### config.mk
export PLATFORM = asap7
export DESIGN_NAME = scanline_scheduler
export DESIGN_NICKNAME = d
export VERILOG_FILES = /design/src/rtl/scanline_sched_pkg.sv /design/src/rtl/sched_list_ram.sv /design/src/rtl/scanline_scheduler.sv
export SDC_FILE = /design/constraint.sdc
export NUM_CORES = 1
export LEC_CHECK = 0
export BUFFER_PORTS_ARGS = -buffer_cell BUFx2_ASAP7_75t_R
export CAP_MARGIN = 15
export CORE_AREA = 1 1 33.1 33.3
export CORNER = BC
export CTS_CLUSTER_DIAMETER = 10
export DETAILED_ROUTE_END_ITERATION = 6
export DIE_AREA = 0 0 34.1 34.3
export SLEW_MARGIN = 5
export SYNTH_ARGS = -nofsm -noshare
export SYNTH_HDL_FRONTEND = slang
export SYNTH_SLANG_ARGS = --single-unit
### constraint.sdc
# times in ps, capacitances in fF
create_clock -name raw_clk -period 860 [get_ports raw_clk]
set_clock_uncertainty 15 [all_clocks]
set_input_delay 129 -clock raw_clk [delete_from_list [all_inputs] [get_ports raw_clk]]
set_output_delay 129 -clock raw_clk [all_outputs]
set_load 0.5 [all_outputs]
### src/rtl/scanline_sched_pkg.sv
// rtl/scanline_sched_pkg.sv - shared state encoding and display-list entry layout for scanline_scheduler
package scanline_sched_pkg;

    typedef enum logic [1:0] {
        ST_IDLE  = 2'd0,
        ST_ARMED = 2'd1,
        ST_RUN   = 2'd2
    } sched_state_e;

    localparam int DATA_WIDTH = 8;
    localparam int DATA_LSB   = 0;
    localparam int ADDR_LSB   = DATA_WIDTH;

    // Entry packs {line, address, data} with data in the low bits.
    function automatic int entry_width(input int line_w, input int addr_w);
        return line_w + addr_w + DATA_WIDTH;
    endfunction

    function automatic int line_lsb(input int addr_w);
        return DATA_WIDTH + addr_w;
    endfunction

endpackage

### src/rtl/sched_list_ram.sv
// rtl/sched_list_ram.sv - display-list storage, one write port and one registered read port
module sched_list_ram #(
    parameter int DEPTH = 16,
    parameter int WIDTH = 25,
    parameter int AW    = 4
) (
    input  logic             clk,
    input  logic             we,
    input  logic [AW-1:0]    waddr,
    input  logic [WIDTH-1:0] wdata,
    input  logic [AW-1:0]    raddr,
    output logic [WIDTH-1:0] rdata
);

    logic [WIDTH-1:0] mem [DEPTH];

    always_ff @(posedge clk) begin
        if (we) begin
            mem[waddr] <= wdata;
        end
        rdata <= mem[raddr];
    end

endmodule

### src/rtl/scanline_scheduler.sv
// rtl/scanline_scheduler.sv - per-scanline register-write sequencer; SCANLINE_SCHED_STATS_EN adds late_count
module scanline_scheduler
    import scanline_sched_pkg::*;
#(
    parameter int DEPTH      = 16,
    parameter int LINE_WIDTH = 10,
    parameter int ADDR_WIDTH = 7
) (
    input  logic                       raw_clk,
    input  logic                       reset,
    input  logic                       push_valid,
    output logic                       push_ready,
    input  logic [LINE_WIDTH-1:0]      push_line,
    input  logic [ADDR_WIDTH-1:0]      push_address,
    input  logic [7:0]                 push_data,
    input  logic                       arm,
    input  logic                       clear,
    input  logic [LINE_WIDTH-1:0]      vpos,
    input  logic                       in_hblank,
    input  logic                       in_vblank,
    input  logic                       cpu_write_enable,
    output logic                       sched_write,
    output logic [ADDR_WIDTH-1:0]      sched_address,
    output logic [7:0]                 sched_data,
    output logic [$clog2(DEPTH):0]     count,
    output logic [1:0]                 state,
    output logic                       order_error,
`ifdef SCANLINE_SCHED_STATS_EN
    output logic [7:0]                 late_count,
`endif
    output logic                       late
);

    localparam int IW       = $clog2(DEPTH);
    localparam int CW       = IW + 1;
    localparam int EW       = entry_width(LINE_WIDTH, ADDR_WIDTH);
    localparam int LINE_LSB = line_lsb(ADDR_WIDTH);
    localparam logic [CW-1:0] FULL_COUNT = CW'(DEPTH);

    sched_state_e state_q, state_n;

    logic [CW-1:0]         count_q;
    logic [CW-1:0]         idx_q, idx_n;
    logic [LINE_WIDTH-1:0] last_line_q;
    logic                  ready_en_q;
    logic                  vblank_q, hblank_q;
    logic                  edge_q, fetch_q, active_q, active_n;
    logic                  order_error_q, late_q;
    logic [ADDR_WIDTH-1:0] last_addr_q;
    logic [7:0]            last_data_q;

    logic [EW-1:0]         head;
    logic [LINE_WIDTH-1:0] head_line;
    logic [ADDR_WIDTH-1:0] head_addr;
    logic [7:0]            head_data;

    logic vb_rise, hb_rise, in_run, full, line_ok;
    logic push_fire, push_reject;
    logic head_pending, head_late, head_match, head_ahead, issue;

    assign head_line = head[LINE_LSB +: LINE_WIDTH];
    assign head_addr = head[ADDR_LSB +: ADDR_WIDTH];
    assign head_data = head[DATA_LSB +: DATA_WIDTH];

    assign vb_rise = in_vblank & ~vblank_q;
    assign hb_rise = in_hblank & ~hblank_q;
    assign in_run  = (state_q == ST_RUN);

    assign full        = (count_q == FULL_COUNT);
    assign line_ok     = (count_q == '0) || (push_line >= last_line_q);
    assign push_ready  = ready_en_q && (state_q == ST_IDLE) && !full;
    assign push_fire   = push_valid && push_ready && line_ok && !clear;
    assign push_reject = push_valid && ready_en_q && (state_q == ST_IDLE)
                         && (full || !line_ok) && !clear;

    // The registered RAM read always tracks idx_q, so its output is the head entry.
    assign head_pending = active_q && in_run && in_hblank && (idx_q != count_q);
    assign head_late    = head_pending && (head_line < vpos);
    assign head_match   = head_pending && (head_line == vpos);
    assign head_ahead   = head_pending && (head_line > vpos);
    assign issue        = head_match && !cpu_write_enable;

    sched_list_ram #(
        .DEPTH (DEPTH),
        .WIDTH (EW),
        .AW    (IW)
    ) u_list (
        .clk   (raw_clk),
        .we    (push_fire),
        .waddr (count_q[IW-1:0]),
        .wdata ({push_line, push_address, push_data}),
        .raddr (idx_n[IW-1:0]),
        .rdata (head)
    );

    always_comb begin
        state_n = state_q;
        if (clear) begin
            state_n = ST_IDLE;
        end else begin
            case (state_q)
                ST_IDLE:  if (arm && count_q != '0) state_n = ST_ARMED;
                ST_ARMED: if (vb_rise) state_n = ST_RUN;
                ST_RUN:   ;
                default:  state_n = ST_IDLE;
            endcase
        end
    end

    always_comb begin
        idx_n = idx_q;
        if (clear) begin
            idx_n = '0;
        end else if (vb_rise && (state_q == ST_ARMED || in_run)) begin
            idx_n = '0;
        end else if (issue || head_late) begin
            idx_n = idx_q + CW'(1);
        end
    end

    // edge_q -> fetch_q -> active_q gives the edge-detect and head-fetch cycles before issue.
    always_comb begin
        active_n = active_q;
        if (clear || vb_rise || !in_run) begin
            active_n = 1'b0;
        end else if (fetch_q) begin
            active_n = 1'b1;
        end else if (active_q && (!in_hblank || idx_q == count_q || head_ahead)) begin
            active_n = 1'b0;
        end
    end

    always_ff @(posedge raw_clk or negedge reset) begin
        if (!reset) begin
            state_q       <= ST_IDLE;
            count_q       <= '0;
            idx_q         <= '0;
            last_line_q   <= '0;
            ready_en_q    <= 1'b0;
            vblank_q      <= 1'b0;
            hblank_q      <= 1'b0;
            edge_q        <= 1'b0;
            fetch_q       <= 1'b0;
            active_q      <= 1'b0;
            order_error_q <= 1'b0;
            late_q        <= 1'b0;
            last_addr_q   <= '0;
            last_data_q   <= '0;
        end else begin
            state_q    <= state_n;
            idx_q      <= idx_n;
            ready_en_q <= 1'b1;
            vblank_q   <= in_vblank;
            hblank_q   <= in_hblank;
            edge_q     <= hb_rise;
            fetch_q    <= edge_q;
            active_q   <= active_n;
            if (clear) begin
                count_q       <= '0;
                order_error_q <= 1'b0;
                late_q        <= 1'b0;
            end else begin
                if (push_fire) begin
                    count_q     <= count_q + CW'(1);
                    last_line_q <= push_line;
                end
                if (push_reject) order_error_q <= 1'b1;
                if (head_late)   late_q        <= 1'b1;
            end
            if (issue) begin
                last_addr_q <= head_addr;
                last_data_q <= head_data;
            end
        end
    end

`ifdef SCANLINE_SCHED_STATS_EN
    logic [7:0] late_cnt_q;

    always_ff @(posedge raw_clk or negedge reset) begin
        if (!reset) begin
            late_cnt_q <= '0;
        end else if (clear) begin
            late_cnt_q <= '0;
        end else if (head_late && late_cnt_q != 8'hFF) begin
            late_cnt_q <= late_cnt_q + 8'd1;
        end
    end

    assign late_count = late_cnt_q;
`endif

    // An in-flight write in a clear cycle still goes out; the state change stops the rest.
    assign sched_write   = issue;
    assign sched_address = issue ? head_addr : last_addr_q;
    assign sched_data    = issue ? head_data : last_data_q;
    assign count         = count_q;
    assign state         = state_q;
    assign order_error   = order_error_q;
    assign late          = late_q;

endmodule
# ---- Yosys cells after proc, flatten, opt, wreduce, memory -nomap -nowiden
# Memory sizes are Yosys's and may differ from the RTL's. A register that Yosys moved wholly into a read port is not among the register bits.
# Index checks and enable logic that the tools add are counted.
# W data, S select, Z words.
dict set report word_totals {
  ram_bits 400
  output_inout_bits 26
  in_bits 43
  reg_bits 45
  wordCells 98
  memories 1
}
dict set report classes {
  add_sub_neg 2
  order_cmp 3
  n_bitwise 5
  reduce_logical 43
  n_mux 20
  n_eq_ne 9
}
# name depth word_bits read_ports rd_clocked_by_memory_dff wr line_no
set memory_table {}
lappend memory_table {u_list.mem 16 25 1 1 1 sched_list_ram.sv:15} ;# logic [WIDTH-1:0] mem [DEPTH];
# cell count
set ops {}
lappend ops {{$mux W5} 5}
lappend ops {{$logic_and A1 B1 Y1} 19}
lappend ops {{$add A5 B1 Y5 const B} 2}
lappend ops {{$eq A10 B10 Y1} 1}
lappend ops {{$ge A10 B10 Y1} 1}
lappend ops {{$gt A10 B10 Y1} 1}
lappend ops {{$lt A10 B10 Y1} 1}
lappend ops {{$mux W1} 9}
lappend ops {{$logic_or A1 B1 Y1} 8}
lappend ops {{$mux W8} 1}
lappend ops {{$mux W7} 1}
lappend ops {{$logic_not A1 Y1} 6}
lappend ops {{$mux W2} 3}
lappend ops {{$pmux W2 S3} 1}
lappend ops {{$reduce_bool A2 Y1} 3}
lappend ops {{$reduce_bool A3 Y1} 2}
lappend ops {{$eq A5 B5 Y1} 1}
lappend ops {{$eq A5 B5 Y1 const B} 1}
lappend ops {{$logic_not A5 Y1} 1}
lappend ops {{$ne A5 B5 Y1} 1}
lappend ops {{$reduce_bool A5 Y1} 1}
lappend ops {{$ne A3 B2 Y1 const B} 1}
lappend ops {{$ne A3 B3 Y1 const B} 1}
lappend ops {{$not A1 Y1} 3}
lappend ops {{7 further kinds} 8}

# ---- Logic depth before layout (Yosys ltp)
# Gate-level depths: netlist of run 1.
dict set report logic_depth {
  ltp_word 10
  depth_mapped 14
  depth_no_buf 10
}

# ---- Modules after synthesis
# A second synthesis of run 1 with hierarchy kept.
dict set report unflattened {
  hier_cells 2397
  area_unflattened_um2 317.742
}
# module seq_area_each_um2 area_per_inst_um2 cells_each instances
set by_module_without_submodules {}
lappend by_module_without_submodules {sched_list_ram 123.930 279.776 2147 1}
lappend by_module_without_submodules {scanline_scheduler 17.059 37.966 250 1}

# ---- Worst setup path after synthesis of run 1
# Ideal clock, no wire load.
dict set report synth_path {
  path_type {input to output}
  startpoint {in vpos[3]}
  endpoint {out sched_address[3]}
  path_stages 8
  n_path_buf 2
  t_arrival_ps 289.3
  required_ps 716.0
  setup_slack_ps 426.7
  path_cell_list {AND2x2 > OR5x1 > BUFx2 > NOR3x1 > AND3x1 > BUFx2 > AND2x2 > AOI21x1}
}
dict set report synth_between {
  elab_chain_len 4
}
# item line_no
set synth_rtl {}
lappend synth_rtl {{from (decl)} scanline_scheduler.sv:18} ;# input logic [LINE_WIDTH-1:0] vpos,
lappend synth_rtl {{$eq A10 B10 Y1} scanline_scheduler.sv:79} ;# assign head_match = head_pending && (head_line == vpos);
lappend synth_rtl {{$logic_and A1 B1 Y1} scanline_scheduler.sv:79}
lappend synth_rtl {{$logic_and A1 B1 Y1} scanline_scheduler.sv:81} ;# assign issue = head_match && !cpu_write_enable;
lappend synth_rtl {{$mux W7} n/a}
lappend synth_rtl {{to (decl)} scanline_scheduler.sv:23} ;# output logic [ADDR_WIDTH-1:0] sched_address,
# No other way between the ends.

# ---- Worst setup path after layout of run 1
dict set report layout_path {
  startpoint {reg count_q[2], in the netlist count[2]}
  endpoint {out sched_data[2]}
}
dict set report layout_between {
  elab_chain_len 5
}
# item line_no
set layout_rtl {}
lappend layout_rtl {{from (decl)} scanline_scheduler.sv:42} ;# logic [CW-1:0] count_q;
lappend layout_rtl {{from (signal assigned)} scanline_scheduler.sv:164} ;# count_q <= count_q + CW'(1);
lappend layout_rtl {{$ne A5 B5 Y1} scanline_scheduler.sv:77} ;# assign head_pending = active_q && in_run && in_hblank && (idx_q != count_q);
lappend layout_rtl {{$logic_and A1 B1 Y1} scanline_scheduler.sv:77}
lappend layout_rtl {{$logic_and A1 B1 Y1} scanline_scheduler.sv:79}
lappend layout_rtl {{$logic_and A1 B1 Y1} scanline_scheduler.sv:81}
lappend layout_rtl {{$mux W8} n/a}
lappend layout_rtl {{to (decl)} scanline_scheduler.sv:24} ;# output logic [7:0] sched_data,
# No other way between the ends.

==> results.md, run 1 <==
* Worst Hold End: fetch_q
* Most frequent cell after synthesis: DFFHQNx1
* Sequential-to-total area share from yosys stat at about two fifths
* Final min period at between 500 and 600 ps
* Top cells by count, synth: DFFHQNx1 (425), NAND2x1 (366), OA21x2 (352)
* I/O Buffers at between 60 and 70
* Compound-Gate Fraction of Synth Area at between 30% and 40%
* Lkg Pwr at around 240 nW
* Maximum VDD drop at 3.07 mV
* R2r setup slk at between 300 and 400 ps
* Setup ws final at 334 ps
* RSZ-0062 raised after global routing: false
* Worst Hold Class: reg -> reg
* CP Launch Type: flip-flop
* DR WL M4 at 706 µm
* DRT Wirelength at 8.80 mm
* Status: completed
* Period Utilization, post-route at 61.2%
* CTS max path bufs at 3
* Share of cells above drive strength 1 at 41.4%
* RR Endpoint: u_list.rdata[18]
* Setup bufs post-CTS at 0
* Xor/xnor share of the synthesized area at less than 1%
* Drt initial violations at approximately 600
* Reg2Reg Launch Point: count[2]
* Reg area at 141 µm²
* Setup violations, final at 0
* Pre-antenna DRT Iters at 4
* Synthesis-stage register bit count at 470
* Mean Syn Cell Area at 0.140 µm²
* Fin Hold WS at 17.5 ps
* DRC at 0
* Final-report hold violation count at 0
* Slew at the pin with the worst max-slew slack at about 250 ps
* Critical Path RT at between 700 and 800 ps
* Nets at between 2000 and 2500
* Rows at 119
* Post-cts resize count at 0
* Post-Syn Area at 338 µm²
* Fmax at 1900 MHz
* Yosys cell types at 44
* CTS sink count at 470
* Clock insertion delay at the later pin of the skew report at ~80 ps
* Core ar. at 1030 µm²
* Path depth of the worst reg2reg path at 10
* Via count at 23841
* Post-synthesis simple-gate area fraction at 16.2%
* Hold Path Stages at 1
* Top FF cell, synth: DFFHQNx1
* HPWL after DPL at 4.74 mm
* Min-delay src: edge_q
* Yosys warnings at 1
* Initial Util at 32.8%
* Area delta synth->final at 3.37%
* Syn Inst Count at 2413
* Io pins at 69
* Slew headroom at between 20% and 30%
* CP Data Arrival Time at 382 ps
* Final Wtd Congestion at 0.552
* Number of max-cap violations at 0
* Multi-input logic area at ~180 µm²
* Cell chosen for the clock root: BUFx8
* H-tree depth at 1
* Die span in x at 34.1 µm
* Hold bufs inserted after CTS at 0
* Pin count of the biggest net entering global routing at 72
* PD cells at roughly 5400 nW/µm²
* M3 WL at 4.41 mm
* Global-route wire length before repair at 12.7 mm
* Routed Antenna Nets at 0
* Worst Path Max Fanout at 15
* Wirelength per Cell at between 3 and 4 µm
* Vias in the first global route at about 21000
* Clock Pin Slew Worst Setup and Hold Paths at 14 ps
* Gr ovfl total at 0
* Critical Path Sink Type: primary output
* Post-synth top area share at 36.7%
* Die area at 1170 µm²
* Vert. Die Dim at 34.3 µm
* Main combinational cell family by area after synthesis: compound AO/OA/AOI/OAI gates
* Area leader, netlist: DFFHQNx1
* N_diodes at 0
* Crit Path Category: reg -> out
* Ranking of synthesized cells by area: DFFHQNx1 (37%), OA21x2 (11%), NAND2x1 (9.5%), OA22x2 (8.8%), OA211x2 (6.2%)
* CTS buffer count at 26
* Sum Neg Setup Slack at 0 ps
* Layout Utilization at roughly 34%
* GRT Total Usage at 8.64%
* Fillcell total at between 4000 and 5000
* Post-synth ARST share at about a tenth
* Placement Setup Slack at 270 ps
* Via density per instance at around 9
* Slew Viols, Final at 0
* Area share of fa/ha/maj cells after synthesis at 0.194%
* M2 wire length at 3.48 mm
* CTS tree: built
[flip-flops by register name, summed over array words and instances (netlist names), 2 cells and up]
register	cells
u_list.mem	400
last_addr_q	7
count	5
last_line_q	10
last_data_q	8
idx_q	5
u_list.rdata	25
state	2
[worst max-delay path by stage]
| stage | depth (start not counted) | slack (ps) | endpoint | startpoint |
|---|---|---|---|---|
| after floorplan | 8 | 427 | sched_address[3] | vpos[3] |
| after global placement | 11 | 272 | u_list.rdata[7] | vpos[9] |
| after detailed placement | 11 | 270 | u_list.rdata[7] | vpos[9] |
| after CTS | 7 | 325 | sched_data[2] | count[2] |
| after global routing | 7 | 315 | sched_data[2] | count[2] |
| final | 7 | 334 | sched_data[2] | count[2] |
[stage by stage]
stage | power, W | instance area (µm²) | cells
floorplan | 0.00122 | 340 | 2458
global placement | 0.00125 | 337 | 2600
detailed placement | 0.00125 | 337 | 2600
CTS | 0.00189 | 349 | 2648
global route | 0.00193 | 349 | 2648
finish | 0.00189 | 349 | 2648
[layer usage]
metal | up-vias | track usage, % | share of wire, %
M3 | 1444 | 18.4 | 50
M7 | - | 0 | 0
M4 | 158 | 1.49 | 8.0
M6 | 0 | 0 | 0.011
M5 | 2 | 1.23 | 2.3
M1 | 8430 | - | -
M2 | 13807 | 20.7 | 40
[logic make-up after synthesis]
| group | after synthesis |
|---|---|
| AO/OA/AOI/OAI | 1013 |
| XOR/XNOR | 18 |
| adder cells (fa/ha/maj) | 5 |
| buffers and inverters | 293 |
| flip-flops | 470 |
| other | 1 |
| AND/OR/NAND/NOR | 613 |
[critical path, stage by stage (launching register included)]
cell and delay [ps]:
DFFASRHQNx1 73, XOR2x2 35, OR3x1 23, OA211x2 26
NAND2x1 29, OR5x1 67, AOI21x1 19, BUFx2 19
[where the power goes]
part	leakage, nW	total (W)	internal, W	switching, W
registers	59.5	0.000992	0.000924	0.0000683
clock network	11.1	0.000663	0.000357	0.000306
logic	173	0.000231	0.000129	0.000102
[area by class of cell]
| type | instances | area share, % |
|---|---|---|
| sequential | 470 | 40.4 |
| inverter | 57 | 0.727 |
| tap | 298 | 2.49 |
| tie | 46 | 0.576 |
| clock inverter | 7 | 0.305 |
| multi-input combinational | 1649 | 50.7 |
| timing repair buffer | 80 | 1.77 |
| clock buffer | 41 | 3.09 |
[cell usage in the layout, fill, tap and decap left out, types with 31 or more instances in the layout]
cell type	n
DFFHQNx1	425
NAND2x1	364
OA21x2	352
OA22x2	203
OA211x2	180
AO21x1	142
NOR2x1	98
BUFx2	72
INVx1	56
TIEHIx1	46
DFFASRHQNx1	45
OAI22x1	44
AND2x2	43
OR3x1	31
No activity file was read; power rests on OpenSTA's default activity.
==> run 2: changes to the inputs <==
Clock period 860 ps to 470 ps, I/O delays scaled along.
==> run 2 against run 1 <==
Combinational power is 87% higher. Core utilization increased by 0.81 points. Routed wire length increased by 1.9%. Non-clock buffer count rose by 75. Sequential cell count unchanged. Clock power grew 76%. Die area is the same. Sequential share of layout area is 0.95 points lower. Cell count increased by 2.8%. Worst hold slack got worse by 14 ps. Global-route usage increased by 0.20 points. Critical path depth unchanged. Critical path type unchanged. Highest routed layer is now M5.
==> results.md, run 2 (synthesis gave the netlist of run 1 again) <==
* Status: completed
* Nets at 2449
* Placement Setup Slack at 31.2 ps
* Period Utilization, post-route at between 90% and 100%
* PD cells at ~9500 nW/µm²
* M3 WL at 4.38 mm
* Slowest CP cell: OR5x2
* Slew headroom at 44.4%
* Fillcell total at 4538
* Initial Util at 32.8%
* Vert. Die Dim at 34.3 µm
* Lkg Pwr at 258 nW
* Slew Viols, Final at 0
* Setup violations, final at 0
* Core ar. at 1030 µm²
* Most frequent cells in the layout: DFFHQNx1 (425), NAND2x1 (364), OA21x2 (352)
* Global-route wire length before repair at around 13 mm
* WP buf/inv at 1
* CTS sink count at 470
* DR WL M4 at 770 µm
* Share of cells above drive strength 1 at around 43%
* Final Wtd Congestion at ~0.56
* Multi-input logic area at 177 µm²
* Final min period at 440 ps
* CP most frequent cell: NAND2x1
* I/O Buffers at 68
* Via density per instance at 8.94
* Via count at 24339
* Wirelength per Cell at 3.29 µm
* RSZ-0062 raised after global routing: false
* Die area at 1170 µm²
* GRT Total Usage at 8.84%
* Critical Path Sink Type: primary output
* Gr ovfl total at 0
* Vias in the first global route at ~21000
* Sum Neg Setup Slack at 0 ps
* Reg area at 141 µm²
* Drt initial violations at about 640
* HPWL after DPL at 5.48 mm
* Top flop regs: u_list.mem x400, u_list.rdata x25, last_line_q x10
* Critical Path RT at 385 ps
* Worst Hold Class: in -> async
* M2 wire length at 3.60 mm
* Fmax at 2270 MHz
* Setup ws final at around 30 ps
* CTS buffer count at 27
* Final-report hold violation count at 0
* CP max stage delay at 63 ps
* Rows at 119
* Cell Chain, Critical Path: XNOR2x2 -> NAND2x1 -> OA211x2 -> NAND2x1 -> OR5x2 -> AOI21x1 -> BUFx2
* H-tree depth at 1
* Maximum VDD drop at 5.91 mV
* Clock insertion delay at the later pin of the skew report at 80 ps
* Die span in x at 34.1 µm
* DRT Wirelength at 8.97 mm
* Slew at the pin with the worst max-slew slack at about 180 ps
* Largest register FFs at 400
* N_diodes at 0
* Io pins at 69
* Clock Pin Slew Worst Setup and Hold Paths at 18 ps
* Worst path top cell family by delay: simple AND/OR/NAND/NOR gates
* CP Data Arrival Time at 354 ps
* Area delta synth->final at 5.85%
* CTS tree: built
* DRC at 0
* Crit Path Category: reg -> out
* Most common cell after layout, fill and taps aside: DFFHQNx1
* Top Layer Used: M5
* Number of max-cap violations at 0
* Top reg by flops: u_list.mem
* CTS max path bufs at 3
* Setup bufs post-CTS at 0
* Pin count of the biggest net entering global routing at 52
* Cell chosen for the clock root: BUFx8
* Worst Path Max Fanout at 14
* Routed Antenna Nets at 0
* Pre-antenna DRT Iters at 5
* Fin Hold WS at 3.72 ps
* CP Launch Type: flip-flop
==> run 2: routing by layer <==
metal | up-vias | global-route usage (%)
M1 | 8581 | -
M2 | 14099 | 21.8
M3 | 1521 | 18.3
M4 | 138 | 1.40
M5 | 0 | 1.35
M6 | 0 | 0
M7 | - | 0
==> run 2: what timing repair did <==
item                                    CTS  global route
endpoints found under the setup margin    0            10
hold buffers                              5             1
gates resized for setup                   0             1
endpoints found under the hold margin     3             2
==> run 2: final cells by class <==
| cell class | count | share of cell area (%) |
|---|---|---|
| repair buffers | 155 | 4.14 |
| multi-input cells | 1649 | 49.5 |
| well taps | 298 | 2.43 |
| flip-flops and latches | 470 | 39.4 |
| clock inverters | 13 | 0.575 |
| inverters | 57 | 0.709 |
| tie cells | 46 | 0.563 |
| clock buffers | 35 | 2.67 |
==> run 2: metrics by stage <==
stage | utilization [%] | cells | cell area [µm²] | power [W]
2_1_floorplan | - | 2458 | 340 | 0.00222
3_3_place_gp | 33.6 | 2669 | 346 | 0.00229
3_5_place_dp | 33.6 | 2669 | 346 | 0.00229
4_1_cts | 34.7 | 2722 | 357 | 0.00342
5_1_grt | 34.8 | 2723 | 358 | 0.00349
6_report | 34.8 | 2723 | 358 | 0.00341
==> run 2: path summary, 6_finish.rpt <==
check,endpoint,slack (ps),from,depth (start not counted)
worst max-delay path,sched_data[0],30,idx_q[0],7
worst min-delay path,last_addr_q[1],4,reset,1
min in group raw_clk,hblank_q,6,in_hblank,3
max in group asynchronous,last_line_q[0],392,reset,1
worst max register to register,u_list.rdata[10],56,u_list.rdata[23],11
worst min register to register,active_q,17,fetch_q,1
==> run 2: report_power, final <==
part,switching [W],internal [W]
Clock,0.000576,0.000593
Sequential,0.000121,0.00169
Combinational,0.000190,0.000241
==> run 3: changes to the inputs <==
==> constraint.sdc (replaced) <==
# times in ps, capacitances in fF
create_clock -name raw_clk -period 470 [get_ports raw_clk]
set_clock_uncertainty 15 [all_clocks]
set_input_delay 94 -clock raw_clk [delete_from_list [all_inputs] [get_ports raw_clk]]
set_output_delay 94 -clock raw_clk [all_outputs]
set_load 0.5 [all_outputs]
==> run 3 against run 2 <==
Core utilization increased by 0.12 points. Clock power increased by 4%. Highest routed layer is now M6. Register-to-register slack gained 8 ps. First-iteration DRC count up 5.9%. Via count fell by 0.13%. Critical endpoint is now sched_address[4].
==> results.md, run 3 (synthesis gave the netlist of run 1 again) <==
* Fin cells at 2731
* Worst Hold Class: in -> reg
* Most frequent cells in the layout: DFFHQNx1 (425), NAND2x1 (364), OA21x2 (352)
* DRT Wirelength at 8.95 mm
* Clock Pin Slew Worst Setup and Hold Paths at 14 ps
* Largest register FFs at 400
* Period Utilization, post-route at between 90% and 100%
* Nets at around 2500
* Post-cts resize count at 0
* DRC at 0
* Vert. Die Dim at 34.3 µm
* Die span in x at 34.1 µm
* Worst Path Max Fanout at 15
* Core ar. at 1030 µm²
* Setup violations, final at 0
* Final Wtd Congestion at 0.567
* Switching Share at 25.8%
* H-tree depth at 1
* WP buf/inv at 2
* Slew headroom at 45.2%
* M3 usage in global routing at about 18%
* Number of max-cap violations at 0
* Pre-antenna DRT Iters at 7
* I/O Buffers at 68
* Cells after DPL at 2678
* Rows at 119
* Critical Path RT at 361 ps
* CP max stage delay at 64 ps
* CTS max path bufs at 3
* Via count at 24308
* CTS tree: built
* CTS sink count at 470
* Crit Path Category: reg -> out
* HPWL after DPL at 5.53 mm
* Vias in the first global route at 21417
* Sum Neg Setup Slack at 0 ps
* Critical Path Sink Type: primary output
* Die area at 1170 µm²
* Clock insertion delay at the later pin of the skew report at just under 80 ps
* Top reg by flops: u_list.mem
* Maximum VDD drop at 5.91 mV
* Lkg Pwr at 260 nW
* Worst path top cell family by delay: simple AND/OR/NAND/NOR gates
* Final-report hold violation count at 0
* Seq pwr share at between 50% and 60%
* GRT Total Usage at roughly 8.8%
* Fmax at 2220 MHz
* Routed Antenna Nets at 0
* Sw Pwr at 0.000894 W
* Total Power at 0.00346 W
* Global-route wire length before repair at about 13 mm
* Gr ovfl total at 0
* Final min period at 450 ps
* N_diodes at 0
* Via density per instance at 8.90
* Slowest CP cell: DFFASRHQNx1
* CTS buffer count at 26
* Status: completed
* Wirelength per Cell at approximately 3.3 µm
* Pin count of the biggest net entering global routing at 55
* Share of cells above drive strength 1 at 43.5%
* Io pins at about 70
* GR Util M2 at 21.7%
* Initial Util at 32.8%
* Cell Chain, Critical Path: XNOR2x2 -> NAND2x1 -> OA211x2 -> NAND2x1 -> OR5x1 -> BUFx3 -> AOI21x1 -> BUFx2
* M4 Track Usage GR at 1.40%
* CP Launch Type: flip-flop
* RSZ-0062 raised after global routing: false
* Most common cell after layout, fill and taps aside: DFFHQNx1
* Internal power at about 0.0026 W
* Area delta synth->final at 6.21%
* Cell chosen for the clock root: BUFx8
* CP most frequent cell: NAND2x1
* Comb pwr share at about an eighth
* Clock power share at 35.1%
* Slew at the pin with the worst max-slew slack at 175 ps
* Slew Viols, Final at 0
* PD cells at 9660 nW/µm²
* Drt initial violations at between 600 and 700
* CP Data Arrival Time at 341 ps
* Top Usage Layer GRT: M2
* Top flop regs: u_list.mem x400, u_list.rdata x25, last_line_q x10
run 3: what timing repair did:
action                                 in CTS  in global routing
setup buffers                               0                  4
hold buffers                                1                  0
setup endpoints to repair                   0                 13
endpoints found under the hold margin       1                  0
run 3: worst reg2reg max path: cells and delay by family, from the launching register on:
family | cells | stage delay [ps]
buffers and inverters | 1 | 26
flip-flops | 1 | 52
AND/OR/NAND/NOR | 3 | 95
XOR/XNOR | 1 | 25
AO/OA/AOI/OAI | 5 | 178
run 3: metal layers:
layer	vias up	wire (µm)
M1	8596	-
M2	14026	3580
M3	1513	4370
M4	171	753
M5	2	243
M6	0	4
M7	-	0
run 3: stage by stage:
step           hold slack (ps)  area (µm²)  setup WS [ps]  utilization [%]
2_1_floorplan             15.8         340           87.5                -
4_1_cts                   1.38         358           2.11             34.8
3_5_place_dp              16.7         346           17.4             33.6
5_1_grt                  0.407         359           3.00             34.9
6_report                  6.45         359           19.7             34.9
3_3_place_gp              16.5         346           21.1             33.6
run 3: worst paths after layout:
kind,start,endpoint,slack (ps),depth (start not counted)
max,idx_q[0],sched_address[4],20,8
min,in_hblank,hblank_q,6,1
max reg2reg,u_list.rdata[24],u_list.rdata[0],64,10
min reg2reg,edge_q,fetch_q,17,1
max in group asynchronous,reset,last_line_q[1],367,1
min in group asynchronous,reset,last_addr_q[1],29,1
run 3: power by group through the flow:
stage               Sequential [W]  Combinational, W  Clock, W
CTS                        0.00182          0.000430   0.00122
detailed placement         0.00187          0.000427         0
finish                     0.00182          0.000434   0.00122
global route               0.00182          0.000451   0.00126
global placement           0.00187          0.000422         0
floorplan                  0.00184          0.000383         0
run 3: final cells by class:
class / count / area, µm²
Timing Repair Buffer: 163 / 15.4
Sequential cell: 470 / 141
Tie cell: 46 / 2.01
Multi-Input combinational cell: 1649 / 177
Clock buffer: 38 / 10.3
Inverter: 57 / 2.54
Tap cell: 298 / 8.69
Fill cell: 4530 / 670
Clock inverter: 10 / 1.92
